This run uses the ASAP7 PDK with modified .lib files. The gates' delay, capacitance and power values were changed, so the results differ from those of the original ASAP7. The other PDK files (.lef, .gds, wire RC) are unchanged.

--- config.mk ---
export PLATFORM = asap7
export DESIGN_NAME = mc_control
export DESIGN_NICKNAME = d
export VERILOG_FILES = /design/src/rtl/mc_control_pkg.sv /design/src/rtl/mc_control.sv
export SDC_FILE = /design/constraint.sdc
export NUM_CORES = 1
export LEC_CHECK = 0
export ABC_AREA = 1
export ABC_CLOCK_PERIOD_IN_PS = 379
export BC_NLDM_LIB_FILES = /design/modified/asap7sc7p5t_AO_RVT_FF_nldm_211120.lib /design/modified/asap7sc7p5t_INVBUF_RVT_FF_nldm_220122.lib /design/modified/asap7sc7p5t_OA_RVT_FF_nldm_211120.lib /design/modified/asap7sc7p5t_SIMPLE_RVT_FF_nldm_211120.lib /design/modified/asap7sc7p5t_SEQ_RVT_FF_nldm_220123.lib
export BUFFER_PORTS_ARGS = -buffer_cell BUFx3_ASAP7_75t_R
export CELL_PAD_IN_SITES_DETAIL_PLACEMENT = 0
export CELL_PAD_IN_SITES_GLOBAL_PLACEMENT = 1
export CORE_MARGIN = 1
export CORE_UTILIZATION = 48
export CORNER = BC
export CTS_CLUSTER_DIAMETER = 40
export DETAILED_ROUTE_END_ITERATION = 10
export GPL_TIMING_DRIVEN = 0
export PLACE_DENSITY_LB_ADDON = 0.1
export SLEW_MARGIN = 5
export SYNTH_ARGS = -nofsm -noshare
export SYNTH_HDL_FRONTEND = slang
export SYNTH_SLANG_ARGS = --single-unit
--- constraint.sdc ---
# times in ps, capacitances in fF
create_clock -name clk -period 379 [get_ports clk]
set_clock_uncertainty 15 [all_clocks]
set_input_delay 0 -clock clk [delete_from_list [all_inputs] [get_ports clk]]
set_output_delay 0 -clock clk [all_outputs]
set_load 10 [all_outputs]
--- src/rtl/mc_control_pkg.sv ---
// Shared encodings for the multi-cycle MIPS control FSM: opcodes, datapath
// select encodings and the state enumeration.
package mc_control_pkg;

    localparam logic [5:0] OP_RTYPE = 6'b000000;
    localparam logic [5:0] OP_LW    = 6'b100011;
    localparam logic [5:0] OP_SW    = 6'b101011;
    localparam logic [5:0] OP_BEQ   = 6'b000100;
    localparam logic [5:0] OP_J     = 6'b000010;
    localparam logic [5:0] OP_ADDI  = 6'b001000;

    localparam logic [1:0] ALUOP_ADD   = 2'b00;
    localparam logic [1:0] ALUOP_SUB   = 2'b01;
    localparam logic [1:0] ALUOP_FUNCT = 2'b10;

    localparam logic [1:0] SRCB_RT      = 2'b00;
    localparam logic [1:0] SRCB_FOUR    = 2'b01;
    localparam logic [1:0] SRCB_IMM     = 2'b10;
    localparam logic [1:0] SRCB_IMM_SH2 = 2'b11;

    localparam logic [1:0] PCSRC_ALU    = 2'b00;
    localparam logic [1:0] PCSRC_ALUOUT = 2'b01;
    localparam logic [1:0] PCSRC_JUMP   = 2'b10;

    typedef enum logic [3:0] {
        ST_FETCH    = 4'd0,
        ST_DECODE   = 4'd1,
        ST_MEMADDR  = 4'd2,
        ST_MEMRD    = 4'd3,
        ST_MEMWB    = 4'd4,
        ST_MEMWR    = 4'd5,
        ST_EXEC     = 4'd6,
        ST_RTYPE_WB = 4'd7,
        ST_BRANCH   = 4'd8,
        ST_JUMP     = 4'd9,
        ST_ADDI_EX  = 4'd10,
        ST_ADDI_WB  = 4'd11,
        ST_TRAP     = 4'd15
    } state_e;

endpackage

--- src/rtl/mc_control.sv ---
// Multi-cycle control FSM for the MIPS datapath. Moore outputs decoded from
// the current state; FETCH additionally gates IRWrite/PCWrite on mem_ready.
//
// state    | meaning
// ---------+---------------------------------------------------------
// FETCH    | read instruction at PC, PC+4 -> PC when memory is ready
// DECODE   | read registers, branch target -> ALUOut, dispatch on opcode
// MEMADDR  | rs + signext(imm) -> ALUOut for load/store
// MEMRD    | read data memory at ALUOut, wait for mem_ready
// MEMWB    | MDR -> rt
// MEMWR    | write data memory at ALUOut, wait for mem_ready
// EXEC     | R-type ALU operation on rs, rt
// RTYPE_WB | ALUOut -> rd
// BRANCH   | compare rs/rt, load branch target when equal
// JUMP     | load jump target into PC
// ADDI_EX  | rs + signext(imm)
// ADDI_WB  | ALUOut -> rt
// TRAP     | illegal opcode, parked until reset
module mc_control
    import mc_control_pkg::*;
#(
    parameter int CNT_W = 32
) (
    input  logic             clk,
    input  logic             rst,
    input  logic [5:0]       opcode,
    input  logic             mem_ready,
    output logic             PCWrite,
    output logic             PCWriteCond,
    output logic             IorD,
    output logic             MemRead,
    output logic             MemWrite,
    output logic             IRWrite,
    output logic             MemtoReg,
    output logic             RegDst,
    output logic             RegWrite,
    output logic             ALUSrcA,
    output logic [1:0]       ALUSrcB,
    output logic [1:0]       ALUOp,
    output logic [1:0]       PCSource,
    output logic [3:0]       state,
    output logic             illegal,
    output logic [CNT_W-1:0] instr_count
);

    state_e           state_q, state_d;
    logic             illegal_q, illegal_d;
    logic [CNT_W-1:0] count_q, count_d;
    logic             retire;

    // Next-state selection, retire detection and sticky trap flag.
    always_comb begin
        state_d = state_q;
        unique case (state_q)
            ST_FETCH:    if (mem_ready) state_d = ST_DECODE;
            ST_DECODE: begin
                unique case (opcode)
                    OP_LW, OP_SW: state_d = ST_MEMADDR;
                    OP_RTYPE:     state_d = ST_EXEC;
                    OP_BEQ:       state_d = ST_BRANCH;
                    OP_J:         state_d = ST_JUMP;
                    OP_ADDI:      state_d = ST_ADDI_EX;
                    default:      state_d = ST_TRAP;
                endcase
            end
            ST_MEMADDR:  state_d = (opcode == OP_SW) ? ST_MEMWR : ST_MEMRD;
            ST_MEMRD:    if (mem_ready) state_d = ST_MEMWB;
            ST_MEMWB:    state_d = ST_FETCH;
            ST_MEMWR:    if (mem_ready) state_d = ST_FETCH;
            ST_EXEC:     state_d = ST_RTYPE_WB;
            ST_RTYPE_WB: state_d = ST_FETCH;
            ST_BRANCH:   state_d = ST_FETCH;
            ST_JUMP:     state_d = ST_FETCH;
            ST_ADDI_EX:  state_d = ST_ADDI_WB;
            ST_ADDI_WB:  state_d = ST_FETCH;
            ST_TRAP:     state_d = ST_TRAP;
            default:     state_d = ST_FETCH;
        endcase

        retire    = (state_d == ST_FETCH) && (state_q != ST_FETCH) && (state_q != ST_TRAP);
        count_d   = retire ? count_q + CNT_W'(1) : count_q;
        illegal_d = illegal_q | ((state_q == ST_DECODE) && (state_d == ST_TRAP));
    end

    // Datapath controls from the current state; reset forces everything low.
    always_comb begin
        PCWrite     = 1'b0;
        PCWriteCond = 1'b0;
        IorD        = 1'b0;
        MemRead     = 1'b0;
        MemWrite    = 1'b0;
        IRWrite     = 1'b0;
        MemtoReg    = 1'b0;
        RegDst      = 1'b0;
        RegWrite    = 1'b0;
        ALUSrcA     = 1'b0;
        ALUSrcB     = SRCB_RT;
        ALUOp       = ALUOP_ADD;
        PCSource    = PCSRC_ALU;
        if (!rst) begin
            unique case (state_q)
                ST_FETCH: begin
                    MemRead = 1'b1;
                    ALUSrcB = SRCB_FOUR;
                    IRWrite = mem_ready;
                    PCWrite = mem_ready;
                end
                ST_DECODE:  ALUSrcB = SRCB_IMM_SH2;
                ST_MEMADDR: begin
                    ALUSrcA = 1'b1;
                    ALUSrcB = SRCB_IMM;
                end
                ST_MEMRD: begin
                    MemRead = 1'b1;
                    IorD    = 1'b1;
                end
                ST_MEMWB: begin
                    RegWrite = 1'b1;
                    MemtoReg = 1'b1;
                end
                ST_MEMWR: begin
                    MemWrite = 1'b1;
                    IorD     = 1'b1;
                end
                ST_EXEC: begin
                    ALUSrcA = 1'b1;
                    ALUOp   = ALUOP_FUNCT;
                end
                ST_RTYPE_WB: begin
                    RegWrite = 1'b1;
                    RegDst   = 1'b1;
                end
                ST_BRANCH: begin
                    ALUSrcA     = 1'b1;
                    ALUOp       = ALUOP_SUB;
                    PCWriteCond = 1'b1;
                    PCSource    = PCSRC_ALUOUT;
                end
                ST_JUMP: begin
                    PCWrite  = 1'b1;
                    PCSource = PCSRC_JUMP;
                end
                ST_ADDI_EX: begin
                    ALUSrcA = 1'b1;
                    ALUSrcB = SRCB_IMM;
                end
                ST_ADDI_WB: RegWrite = 1'b1;
                default: ;
            endcase
        end
    end

    // State, sticky illegal flag and retired-instruction counter.
    always_ff @(posedge clk) begin
        if (rst) begin
            state_q   <= ST_FETCH;
            illegal_q <= 1'b0;
            count_q   <= '0;
        end else begin
            state_q   <= state_d;
            illegal_q <= illegal_d;
            count_q   <= count_d;
        end
    end

    assign state       = state_q;
    assign illegal     = illegal_q;
    assign instr_count = count_q;

endmodule

--- asap7_excerpts/config.mk ---
# Some lines of asap7/config.mk
# A value set with ?= is a default, which the design's own settings replace.
export DONT_USE_CELLS          = *x1p*_ASAP7* *xp*_ASAP7*
export DONT_USE_CELLS          += SDF* ICG*
export IO_PLACER_H             ?= M4
export IO_PLACER_V             ?= M5
export PLACE_DENSITY ?= 0.60
export MIN_ROUTING_LAYER       ?= M2
export MIN_CLK_ROUTING_LAYER   ?= M4
export MAX_ROUTING_LAYER       ?= M7
--- asap7_excerpts/tech.lef ---
# Some lines of asap7/lef/asap7_tech_1x_201209.lef
LAYER M2
  TYPE ROUTING ;
  DIRECTION HORIZONTAL ;
  WIDTH 0.018 ;
  PITCH 0.045 0.036 ;
END M2
LAYER M3
  TYPE ROUTING ;
  DIRECTION VERTICAL ;
  PITCH 0.036 ;
  WIDTH 0.018 ;
END M3
LAYER M4
  TYPE ROUTING ;
  DIRECTION HORIZONTAL ;
  PITCH 0.048 ;
  WIDTH 0.024 ;
END M4
LAYER M5
  TYPE ROUTING ;
  DIRECTION VERTICAL ;
  PITCH 0.048 ;
  WIDTH 0.024 ;
END M5
LAYER M6
  TYPE ROUTING ;
  DIRECTION HORIZONTAL ;
  PITCH 0.064 ;
  WIDTH 0.032 ;
END M6
LAYER M7
  TYPE ROUTING ;
  DIRECTION VERTICAL ;
  PITCH 0.064 ;
  WIDTH 0.032 ;
  TYPE ROUTING ;
  DIRECTION VERTICAL ;
END M7
# Some lines of asap7/lef/asap7sc7p5t_28_R_1x_220121a.lef
SITE asap7sc7p5t
  CLASS CORE ;
  SIZE 0.054 BY 0.270 ;
END asap7sc7p5t
--- asap7_excerpts/setRC.tcl ---
# Some lines of asap7/setRC.tcl
# kohm/um and fF/um, for estimates until the routed wires are extracted.
set_layer_rc -layer M2 -resistance 4.62311E-02 -capacitance 1.84542E-01
set_layer_rc -layer M3 -resistance 3.63251E-02 -capacitance 1.53955E-01
set_layer_rc -layer M4 -resistance 2.03083E-02 -capacitance 1.89434E-01
set_layer_rc -layer M5 -resistance 1.93005E-02 -capacitance 1.71593E-01
set_layer_rc -layer M6 -resistance 1.18619E-02 -capacitance 1.76146E-01
set_layer_rc -layer M7 -resistance 1.25311E-02 -capacitance 1.47030E-01
set_wire_rc -signal -resistance 3.23151E-02 -capacitance 1.73323E-01
set_wire_rc -clock -resistance 5.13971E-02 -capacitance 1.44549E-01
--- asap7_excerpts/modified/cells.lib ---
/* modified .lib (not the original values) */
/* Excerpt of the modified library that the flow read. It holds, for a selection of cell families,
   the type with the most instances after synthesis. It also covers part of the worst setup path
   after layout. Delay tables are given for some arcs of that path, cut to the rows and columns near
   its slews and loads. Further tables are examples, with their first few index points only. Units
   and nominal conditions, the same in each file, are given once. Everything else is left out. */
/* /design/modified/asap7sc7p5t_AO_RVT_FF_nldm_211120.lib (modified) */
library (asap7sc7p5t_AO_RVT_FF_nldm_211120) {
  delay_model : table_lookup;
  capacitive_load_unit (1,ff);
  leakage_power_unit : "1pW";
  time_unit : "1ps";
  voltage_unit : "1V";
  nom_voltage : 0.77;
  lu_table_template (delay_template_7x7_x1) {
    variable_1 : input_net_transition;
    variable_2 : total_output_net_capacitance;
  }
  cell (AO21x1_ASAP7_75t_R) {
    area : 0.08748;
    leakage_power () {
      value : 112.361;
    }
    pin (Y) {
      direction : output;
      function : "(A1 * A2) + (B)";
      max_capacitance : 46.08;
      timing () {
        related_pin : "A1";
        timing_sense : positive_unate;
        timing_type : combinational;
        cell_rise (delay_template_7x7_x1) {
          index_1 ("5, 10");
          index_2 ("0.72, 1.44, 2.88");
          values ( \
            "11.8133, 13.9926, 17.896", \
            "12.6544, 14.8373, 18.7356" \
          );
        }
      }
    }
    pin (A1) {
      direction : input;
      capacitance : 0.427806;
      rise_capacitance : 0.427806;
      fall_capacitance : 0.422002;
    }
    pin (A2) {
      direction : input;
      capacitance : 0.437579;
      rise_capacitance : 0.437579;
      fall_capacitance : 0.437461;
    }
    pin (B) {
      direction : input;
      capacitance : 0.437779;
      rise_capacitance : 0.432504;
      fall_capacitance : 0.437779;
    }
  }
}
/* /design/modified/asap7sc7p5t_INVBUF_RVT_FF_nldm_220122.lib (modified) */
library (asap7sc7p5t_INVBUF_RVT_FF_nldm_211120) {
  lu_table_template (delay_template_7x7_x1) {
    variable_1 : input_net_transition;
    variable_2 : total_output_net_capacitance;
  }
  cell (BUFx2_ASAP7_75t_R) {
    area : 0.0729;
    leakage_power () {
      value : 87.8484;
    }
    pin (Y) {
      direction : output;
      function : "A";
      max_capacitance : 92.16;
      timing () {
        related_pin : "A";
        timing_sense : positive_unate;
        timing_type : combinational;
        cell_rise (delay_template_7x7_x1) {
          index_1 ("5, 10");
          index_2 ("1.44, 2.88, 5.76, 11.52");
          values ( \
            "11.293, 13.3283, 16.9373, 23.7661", \
            "12.65, 14.6801, 18.2912, 25.1188" \
          );
        }
      }
    }
    pin (A) {
      direction : input;
      capacitance : 0.478945;
      rise_capacitance : 0.478945;
      fall_capacitance : 0.478666;
    }
  }
  cell (INVx1_ASAP7_75t_R) {
    area : 0.04374;
    leakage_power () {
      value : 38.8133;
    }
    pin (Y) {
      direction : output;
      function : "!A";
      max_capacitance : 46.08;
      timing () {
        related_pin : "A";
        timing_sense : negative_unate;
        timing_type : combinational;
        cell_fall (delay_template_7x7_x1) {
          index_1 ("5, 10");
          index_2 ("0.72, 1.44, 2.88");
          values ( \
            "3.56711, 4.84788, 7.39431", \
            "4.49193, 6.0319, 8.64097" \
          );
        }
      }
    }
    pin (A) {
      direction : input;
      capacitance : 0.663205;
      rise_capacitance : 0.663168;
      fall_capacitance : 0.663205;
    }
  }
}
/* /design/modified/asap7sc7p5t_OA_RVT_FF_nldm_211120.lib (modified) */
library (asap7sc7p5t_OA_RVT_FF_nldm_211120) {
  lu_table_template (delay_template_7x7_x1) {
    variable_1 : input_net_transition;
    variable_2 : total_output_net_capacitance;
  }
  cell (OAI21x1_ASAP7_75t_R) {
    area : 0.11664;
    leakage_power () {
      value : 147.435;
    }
    pin (Y) {
      direction : output;
      function : "(!A1 * !A2) + (!B)";
      max_capacitance : 46.08;
      timing () {
        related_pin : "A1";
        timing_sense : negative_unate;
        timing_type : combinational;
        cell_rise (delay_template_7x7_x1) {
          index_1 ("5, 10, 20");
          index_2 ("0.72, 1.44");
          values ( \
            "5.41311, 6.77343", \
            "6.48196, 7.82093", \
            "8.26575, 9.92189" \
          );
        }
      }
    }
    pin (A1) {
      direction : input;
      capacitance : 1.01615;
      rise_capacitance : 1.01615;
      fall_capacitance : 1.00443;
    }
    pin (A2) {
      direction : input;
      capacitance : 0.884714;
      rise_capacitance : 0.88364;
      fall_capacitance : 0.884714;
    }
    pin (B) {
      direction : input;
      capacitance : 1.13069;
      rise_capacitance : 1.13018;
      fall_capacitance : 1.13069;
    }
  }
}
/* /design/modified/asap7sc7p5t_SIMPLE_RVT_FF_nldm_211120.lib (modified) */
library (asap7sc7p5t_SIMPLE_RVT_FF_nldm_250407) {
  lu_table_template (delay_template_7x7) {
    variable_1 : input_net_transition;
    variable_2 : total_output_net_capacitance;
  }
  power_lut_template (power_template_7x7) {
    variable_1 : input_transition_time;
    variable_2 : total_output_net_capacitance;
  }
  cell (AND2x2_ASAP7_75t_R) {
    area : 0.08748;
    cell_leakage_power : 107.84;
    leakage_power () {
      value : 107.84;
    }
    pin (Y) {
      direction : output;
      function : "(A * B)";
      max_capacitance : 92.16;
    }
    pin (A) {
      direction : input;
      capacitance : 0.446766;
      rise_capacitance : 0.446766;
      fall_capacitance : 0.437846;
    }
    pin (B) {
      direction : input;
      capacitance : 0.455839;
      rise_capacitance : 0.45515;
      fall_capacitance : 0.455839;
    }
  }
  cell (AND2x4_ASAP7_75t_R) {
    area : 0.1458;
    pin (Y) {
      direction : output;
      function : "(A * B)";
      max_capacitance : 184.32;
      timing () {
        related_pin : "A";
        timing_sense : positive_unate;
        timing_type : combinational;
        cell_rise (delay_template_7x7) {
          index_1 ("5, 10, 20");
          index_2 ("2.88, 5.76");
          values ( \
            "7.22114, 8.49538", \
            "7.71824, 8.99273", \
            "8.58605, 9.86804" \
          );
        }
      }
    }
    pin (A) {
      direction : input;
      capacitance : 0.891349;
      rise_capacitance : 0.891349;
      fall_capacitance : 0.873487;
    }
    pin (B) {
      direction : input;
      capacitance : 0.858967;
      rise_capacitance : 0.857442;
      fall_capacitance : 0.858967;
    }
  }
  cell (NAND2x1_ASAP7_75t_R) {
    area : 0.08748;
    cell_leakage_power : 74.4833;
    leakage_power () {
      value : 74.4833;
    }
    pin (Y) {
      direction : output;
      function : "(!A) + (!B)";
      max_capacitance : 46.08;
      internal_power () {
        related_pin : "B";
        rise_power (power_template_7x7) {
          index_1 ("5, 10");
          index_2 ("0.72, 1.44, 2.88");
          values ( \
            "0.396258, 0.433238, 0.467074", \
            "0.36141, 0.393495, 0.430813" \
          );
        }
      }
    }
    pin (A) {
      direction : input;
      capacitance : 0.744496;
      rise_capacitance : 0.744496;
      fall_capacitance : 0.721264;
    }
    pin (B) {
      direction : input;
      capacitance : 0.745579;
      rise_capacitance : 0.744469;
      fall_capacitance : 0.745579;
    }
  }
  cell (NAND3x1_ASAP7_75t_R) {
    area : 0.16038;
    pin (Y) {
      direction : output;
      function : "(!A) + (!B) + (!C)";
      max_capacitance : 46.08;
      timing () {
        related_pin : "C";
        timing_sense : negative_unate;
        timing_type : combinational;
        cell_rise (delay_template_7x7) {
          index_1 ("5, 10");
          index_2 ("0.72, 1.44");
          values ( \
            "6.52974, 7.75812", \
            "7.50126, 8.7351" \
          );
        }
      }
    }
    pin (A) {
      direction : input;
      capacitance : 0.980269;
      rise_capacitance : 0.977226;
      fall_capacitance : 0.980269;
    }
    pin (B) {
      direction : input;
      capacitance : 0.953552;
      rise_capacitance : 0.953552;
      fall_capacitance : 0.922585;
    }
    pin (C) {
      direction : input;
      capacitance : 0.920053;
      rise_capacitance : 0.920053;
      fall_capacitance : 0.88576;
    }
  }
  cell (NOR2x1_ASAP7_75t_R) {
    area : 0.08748;
    cell_leakage_power : 84.4061;
    leakage_power () {
      value : 84.4061;
    }
    pin (Y) {
      direction : output;
      function : "(!A * !B)";
      max_capacitance : 46.08;
    }
    pin (A) {
      direction : input;
      capacitance : 0.969602;
      rise_capacitance : 0.936948;
      fall_capacitance : 0.969602;
    }
    pin (B) {
      direction : input;
      capacitance : 0.982729;
      rise_capacitance : 0.982729;
      fall_capacitance : 0.980985;
    }
  }
  cell (NOR2x2_ASAP7_75t_R) {
    area : 0.1458;
    pin (Y) {
      direction : output;
      function : "(!A * !B)";
      max_capacitance : 92.16;
      timing () {
        related_pin : "A";
        timing_sense : negative_unate;
        timing_type : combinational;
        cell_fall (delay_template_7x7) {
          index_1 ("10, 20, 40");
          index_2 ("2.88, 5.76, 11.52");
          values ( \
            "7.39044, 9.89791, 14.799", \
            "9.3744, 12.1593, 17.0968", \
            "12.1021, 15.7156, 21.5932" \
          );
        }
      }
    }
    pin (A) {
      direction : input;
      capacitance : 1.8764;
      rise_capacitance : 1.81451;
      fall_capacitance : 1.8764;
    }
    pin (B) {
      direction : input;
      capacitance : 1.98166;
      rise_capacitance : 1.98166;
      fall_capacitance : 1.9779;
    }
  }
  cell (OR2x2_ASAP7_75t_R) {
    area : 0.08748;
    cell_leakage_power : 138.839;
    leakage_power () {
      value : 138.839;
    }
    pin (Y) {
      direction : output;
      function : "(A) + (B)";
      max_capacitance : 92.16;
      timing () {
        related_pin : "A";
        timing_sense : positive_unate;
        timing_type : combinational;
        cell_rise (delay_template_7x7) {
          index_1 ("5, 10");
          index_2 ("1.44, 2.88");
          values ( \
            "9.85575, 11.4809", \
            "10.9326, 12.5536" \
          );
        }
      }
    }
    pin (A) {
      direction : input;
      capacitance : 0.424848;
      rise_capacitance : 0.415518;
      fall_capacitance : 0.424848;
    }
    pin (B) {
      direction : input;
      capacitance : 0.423311;
      rise_capacitance : 0.423311;
      fall_capacitance : 0.422889;
    }
  }
  cell (XOR2x2_ASAP7_75t_R) {
    area : 0.16038;
    cell_leakage_power : 187.687;
    leakage_power () {
      value : 187.687;
    }
    pin (Y) {
      direction : output;
      function : "(A * !B) + (!A * B)";
      max_capacitance : 92.16;
      timing () {
        related_pin : "A";
        timing_sense : non_unate;
        timing_type : combinational;
        cell_rise (delay_template_7x7) {
          index_1 ("5, 10, 20");
          index_2 ("1.44, 2.88, 5.76");
          values ( \
            "14.552, 16.1806, 18.953", \
            "15.4763, 17.1075, 19.8794", \
            "17.0839, 18.7165, 21.4901" \
          );
        }
      }
      internal_power () {
        related_pin : "B";
        rise_power (power_template_7x7) {
          index_1 ("5, 10");
          index_2 ("1.44, 2.88, 5.76");
          values ( \
            "2.20534, 2.22837, 2.26637", \
            "2.18445, 2.21214, 2.24221" \
          );
        }
      }
    }
    pin (A) {
      direction : input;
      capacitance : 0.677162;
      rise_capacitance : 0.624729;
      fall_capacitance : 0.677162;
    }
    pin (B) {
      direction : input;
      capacitance : 0.735583;
      rise_capacitance : 0.735583;
      fall_capacitance : 0.731136;
    }
  }
}
/* /design/modified/asap7sc7p5t_SEQ_RVT_FF_nldm_220123.lib (modified) */
library (asap7sc7p5t_SEQ_RVT_FF_nldm_220123) {
  lu_table_template (delay_template_7x7) {
    variable_1 : input_net_transition;
    variable_2 : total_output_net_capacitance;
  }
  power_lut_template (passive_power_template_7x1) {
    variable_1 : input_transition_time;
  }
  cell (DFFHQNx1_ASAP7_75t_R) {
    area : 0.2916;
    leakage_power () {
      value : 268.242;
    }
    pin (QN) {
      direction : output;
      function : "IQN";
      max_capacitance : 46.08;
      timing () {
        related_pin : "CLK";
        timing_sense : non_unate;
        timing_type : rising_edge;
        cell_rise (delay_template_7x7) {
          index_1 ("20, 40, 80");
          index_2 ("2.88, 5.76");
          values ( \
            "30.336, 36.2627", \
            "32.7475, 38.6735", \
            "35.8836, 41.8105" \
          );
        }
      }
    }
    pin (CLK) {
      direction : input;
      capacitance : 0.480249;
      rise_capacitance : 0.476053;
      fall_capacitance : 0.480249;
      internal_power () {
        when : "(!D * !QN)";
        fall_power (passive_power_template_7x1) {
          index_1 ("5, 10, 20");
          values ( \
            "0.82483, 0.818172, 0.812246" \
          );
        }
      }
    }
    pin (D) {
      direction : input;
      capacitance : 0.571642;
      rise_capacitance : 0.571642;
      fall_capacitance : 0.569716;
    }
    ff (IQN,IQNN) {
      clocked_on : "CLK";
      next_state : "!D";
    }
  }
}
Results with the modified .lib:
# Use of the excerpt's cells after synthesis
# synth_cells_by_type
cell_type,count,total_area_um2
NAND2x1,88,7.698
INVx1,49,2.143
NAND3x1,39,6.255
DFFHQNx1,37,10.789
AND2x2,33,2.887
XOR2x2,31,4.972
NOR2x1,30,2.624
AND2x4,18,2.624
BUFx2,9,0.656
OAI21x1,5,0.583
AO21x1,4,0.350
NOR2x2,3,0.437
OR2x2,1,0.087
types not in the excerpt (11),61,6.022
total,408,48.129

# Cell delays on the worst setup path of the routed design
# Loads are pin plus wire capacitance. Wire resistance can move a delay away from a plain table lookup.
# layout_launch
path_type,register -> register
launch_clock_arrival_ps,33.0
# layout_arcs
cell_type,pins,edge_in_out,wire_delay_in_ps,input_slew_ps,fanout,load_cap_fF,cell_delay_ps,t_out_ps
DFFHQNx1,CLK to QN,rise to rise,0.0,22.1,5,5.02,34.6,67.6
INVx3,A to Y,rise to fall,0.8,26.1,5,4.95,8.5,76.8
NOR2x2,B to Y,fall to rise,0.7,11.9,6,4.50,8.6,86.1
AND2x4,A to Y,rise to rise,0.7,13.2,3,2.56,7.8,94.5
AND3x1,C to Y,rise to rise,0.2,4.1,1,0.62,8.5,103.2
BUFx2,A to Y,rise to rise,0.1,4.3,1,0.74,10.1,113.3
INVx1,A to Y,rise to fall,0.1,4.8,1,0.94,3.9,117.3
NAND3x1,C to Y,fall to rise,0.1,4.8,1,0.72,6.5,123.8
BUFx2,A to Y,rise to rise,0.1,8.4,2,2.91,14.2,138.1
NOR2x2,A to Y,rise to fall,0.2,10.5,5,5.40,9.3,147.7
NAND2x2,A to Y,fall to rise,0.7,13.8,6,5.71,9.7,158.1
BUFx6f,A to Y,rise to rise,0.4,14.1,10,9.99,14.5,173.0
NAND2x1,B to Y,rise to fall,2.4,14.8,1,0.88,4.4,179.8
NAND2x1,B to Y,fall to rise,0.1,5.4,1,1.05,4.3,184.2
AND2x4,A to Y,rise to rise,0.1,6.9,1,0.77,6.5,190.8
# layout_capture
arrival_ps,190.8
required_time_ps,393.1
setup_slack_ps,202.3

Results with the modified .lib:
==> impl_metrics.yaml <==
clock_network:
  insertion_delay_ps: 34
  ctsLongestPathBuffers: 2
  clkTransAtPathRegs_ps: 22
  clock_tree.root_cell: "BUFx2"
  cts_hold_buf: 28
  post_cts.resized_instances: 0
  post-cts-setup-buffers: 0
  cts_tree: "built"
  htree_levels: 2
  cts_inserted_buffers: 5
  cts_sinks: 37
final_layout:
  finalCoreUtilization: 0.602
  areaGrowthSynthToFinish_pct: 20.8
  layout.nets: 513
  antenna_cells: 0
  fillerInstances: 551
  final_design_area_no_fill_um2: 58.2
  final_layout_size_suffix_gt1_frac: 0.416
power_and_ir_drop:
  power_per_cell_area_nw_per_um2: 15700
  internal_power_w: 0.000485
  p_leak_nw: 50.5
  power_frac_comb: 0.695
  p_sw_w: 0.000427
  power.share.sequential: 0.218
  ir_drop_uv: 6000
  switching_share: 0.468
  clock_power_share: 0.087
logic_synthesis:
  synth.avg_cell_area_um2: 0.118
  synth_commonest_cells: "88 x NAND2x1, 49 x INVx1, 39 x NAND3x1"
  synthesis.yosys.warnings: 1
  postSynthCellCount: 408
  synth_most_common_cell: "NAND2x1"
  synth-seq-cells: 37
  synth_ff_type: "DFFHQNx1"
  async_reset_ff_frac: 0
  synth_top_area_cell: "DFFHQNx1"
  synth_top_area_frac: 0.224
  synthTopCellsByArea: "DFFHQNx1 22%, NAND2x1 16%, NAND3x1 13%"
  synth.cell_area_um2: 48.1
  synth_seq_area_share: 0.224
  syn_nets: 417
  synthDistinctLibCells: 24
route:
  route.detailed.drc: 0
  per_cell_routed_wire_length_um: 1.57
  m2_length_um: 387
  detailedRoute.firstIterationViolations: 67
  totalWireLength_um: 906
  drt_first_pass_iters: 3
  m3WireLength_um: 418
  route.antenna.remaining_nets: 0
  via_per_inst: 5.92
  route.m4.wl_um: 70
  via_count: 3418
placed_design:
  io_buffer_count: 61
  post-dp-hpwl_um: 681
  place_ws_ps: 220
  place_congestion: 0.533
  placed_area_um2: 55.6
sta:
  tns_ps: 0
  maxClockFrequency_mhz: 5660
  worst_pin_slew_ps: 28.4
  fin_worst_hold_slack_ps: 3.41
  finalWorstSetupSlack_ps: 202
  unrepaired_setup_endpoints_after_global_routing: "no"
  max_slew_margin: 0.911
  min_period_ps: 177
  min_period_over_period: 0.466
  setup_viol_count_final: 0
  final_max_slew_viol_count: 0
  hold_violations: 0
grt:
  overflow: 0
  first_global_vias: 3427
  grt_pass1_wl_um: 1530
  maximum_number_of_pins_on_one_net_before_global_route_repair: 12
  gr-usage-all-layers: 0.0790
min_path:
  min_from: "opcode[4]"
  hold_class: "in2reg"
  min_delay_path_depth: 8
setup_path:
  worst-endpoint-required_ps: 393
  ff2ff_path_depth: 14
  cp.arrival_ps: 191
  crit_path_max_fanout: 10
  critPathLaunchType: "flop"
  timing.rr.start: "state[0]"
  critPathCaptureType: "flop"
  timing.critical_path.from: "state[0]"
  timing.setup.critical_path_class: "reg2reg"
  timing.reg2reg.setup_slack_ps: 202
job:
  max_cap_violations: 0
floorplanning:
  core-area_um2: 96.6
  die_width_um: 12.0
  initial_core_util: 0.498
  rows: 36
  vertical_die_dimension_um: 12.0
  die_area_um2: 144
  ios: 62
status:
  run_status: "finished, final reports clean"
## final cells by class
cell class                 instances  area, um^2  area share
timing repair buffer              89        7.38       0.127
clock buffer                       6       0.437     0.00752
buffer                            20        1.85      0.0318
tap                               72        2.10      0.0361
sequential                        37        10.8       0.186
clock inverter                     2       0.117     0.00201
inverter                          51        2.29      0.0394
multi-input combinational        300        33.2       0.571
## layout by cell type (no fill, tap or decap)
cell,n
NOR2x1,30
NOR2x2,3
BUFx6f,4
OR2x2,1
INVx1,49
NAND3x1,39
NAND2x2,3
AND4x1,6
AND3x2,1
DFFHQNx1,37
INVx3,2
NAND2x1,88
AO32x1,1
BUFx2,43
XOR2x2,31
OAI21x1,5
AOI21x1,3
AND2x4,18
BUFx3,68
INVx2,2
OA21x2,1
AND2x2,33
AO21x1,4
NOR3x1,1
AND3x1,32
## per-layer routing
layer  GRT usage  share of wire
M2         0.184           0.43
M3         0.154           0.46
M4        0.0277          0.077
M5        0.0202          0.032
M6             0              0
M7             0              0
## critical path, stage by stage (launching register included)
cell      delay, ps
DFFHQNx1         35
INVx3             8
NOR2x2            9
AND2x4            8
AND3x1            8
BUFx2            10
INVx1             4
NAND3x1           6
BUFx2            14
NOR2x2            9
NAND2x2          10
BUFx6f           15
NAND2x1           4
NAND2x1           4
AND2x4            6
## state kept, by name (all words and copies together) (netlist names)
signal / count
illegal: 1
instr_count: 32
state: 4
## kinds of logic after synthesis
group	Yosys count	synth area share
simple gates	255	0.555
buf+inv	71	0.0860
flops	37	0.224
xor+xnor	31	0.103
compound gates	14	0.0312
## per-stage QoR
stage,total power [W],std cells
after global placement,0.000816,541
final,0.000913,577
after global routing,0.000945,577
after floorplan,0.000716,408
after detailed placement,0.000814,541
after CTS,0.000918,577
## worst paths after layout
kind,to
worst min register to register,instr_count[0]
worst min-delay path,illegal
worst max-delay path,instr_count[4]
worst max register to register,instr_count[4]
## power groups by stage
| stage | clock, W | sequential, W | combinational [W] |
|---|---|---|---|
| 2_1_floorplan | 0 | 0.000204 | 0.000511 |
| 3_3_place_gp | 0 | 0.000206 | 0.000610 |
| 3_5_place_dp | 0 | 0.000206 | 0.000608 |
| 4_1_cts | 0.0000811 | 0.000199 | 0.000638 |
| 5_1_grt | 0.0000845 | 0.000200 | 0.000660 |
| 6_report | 0.0000793 | 0.000199 | 0.000634 |
No activity file was read; power rests on OpenSTA's default activity.
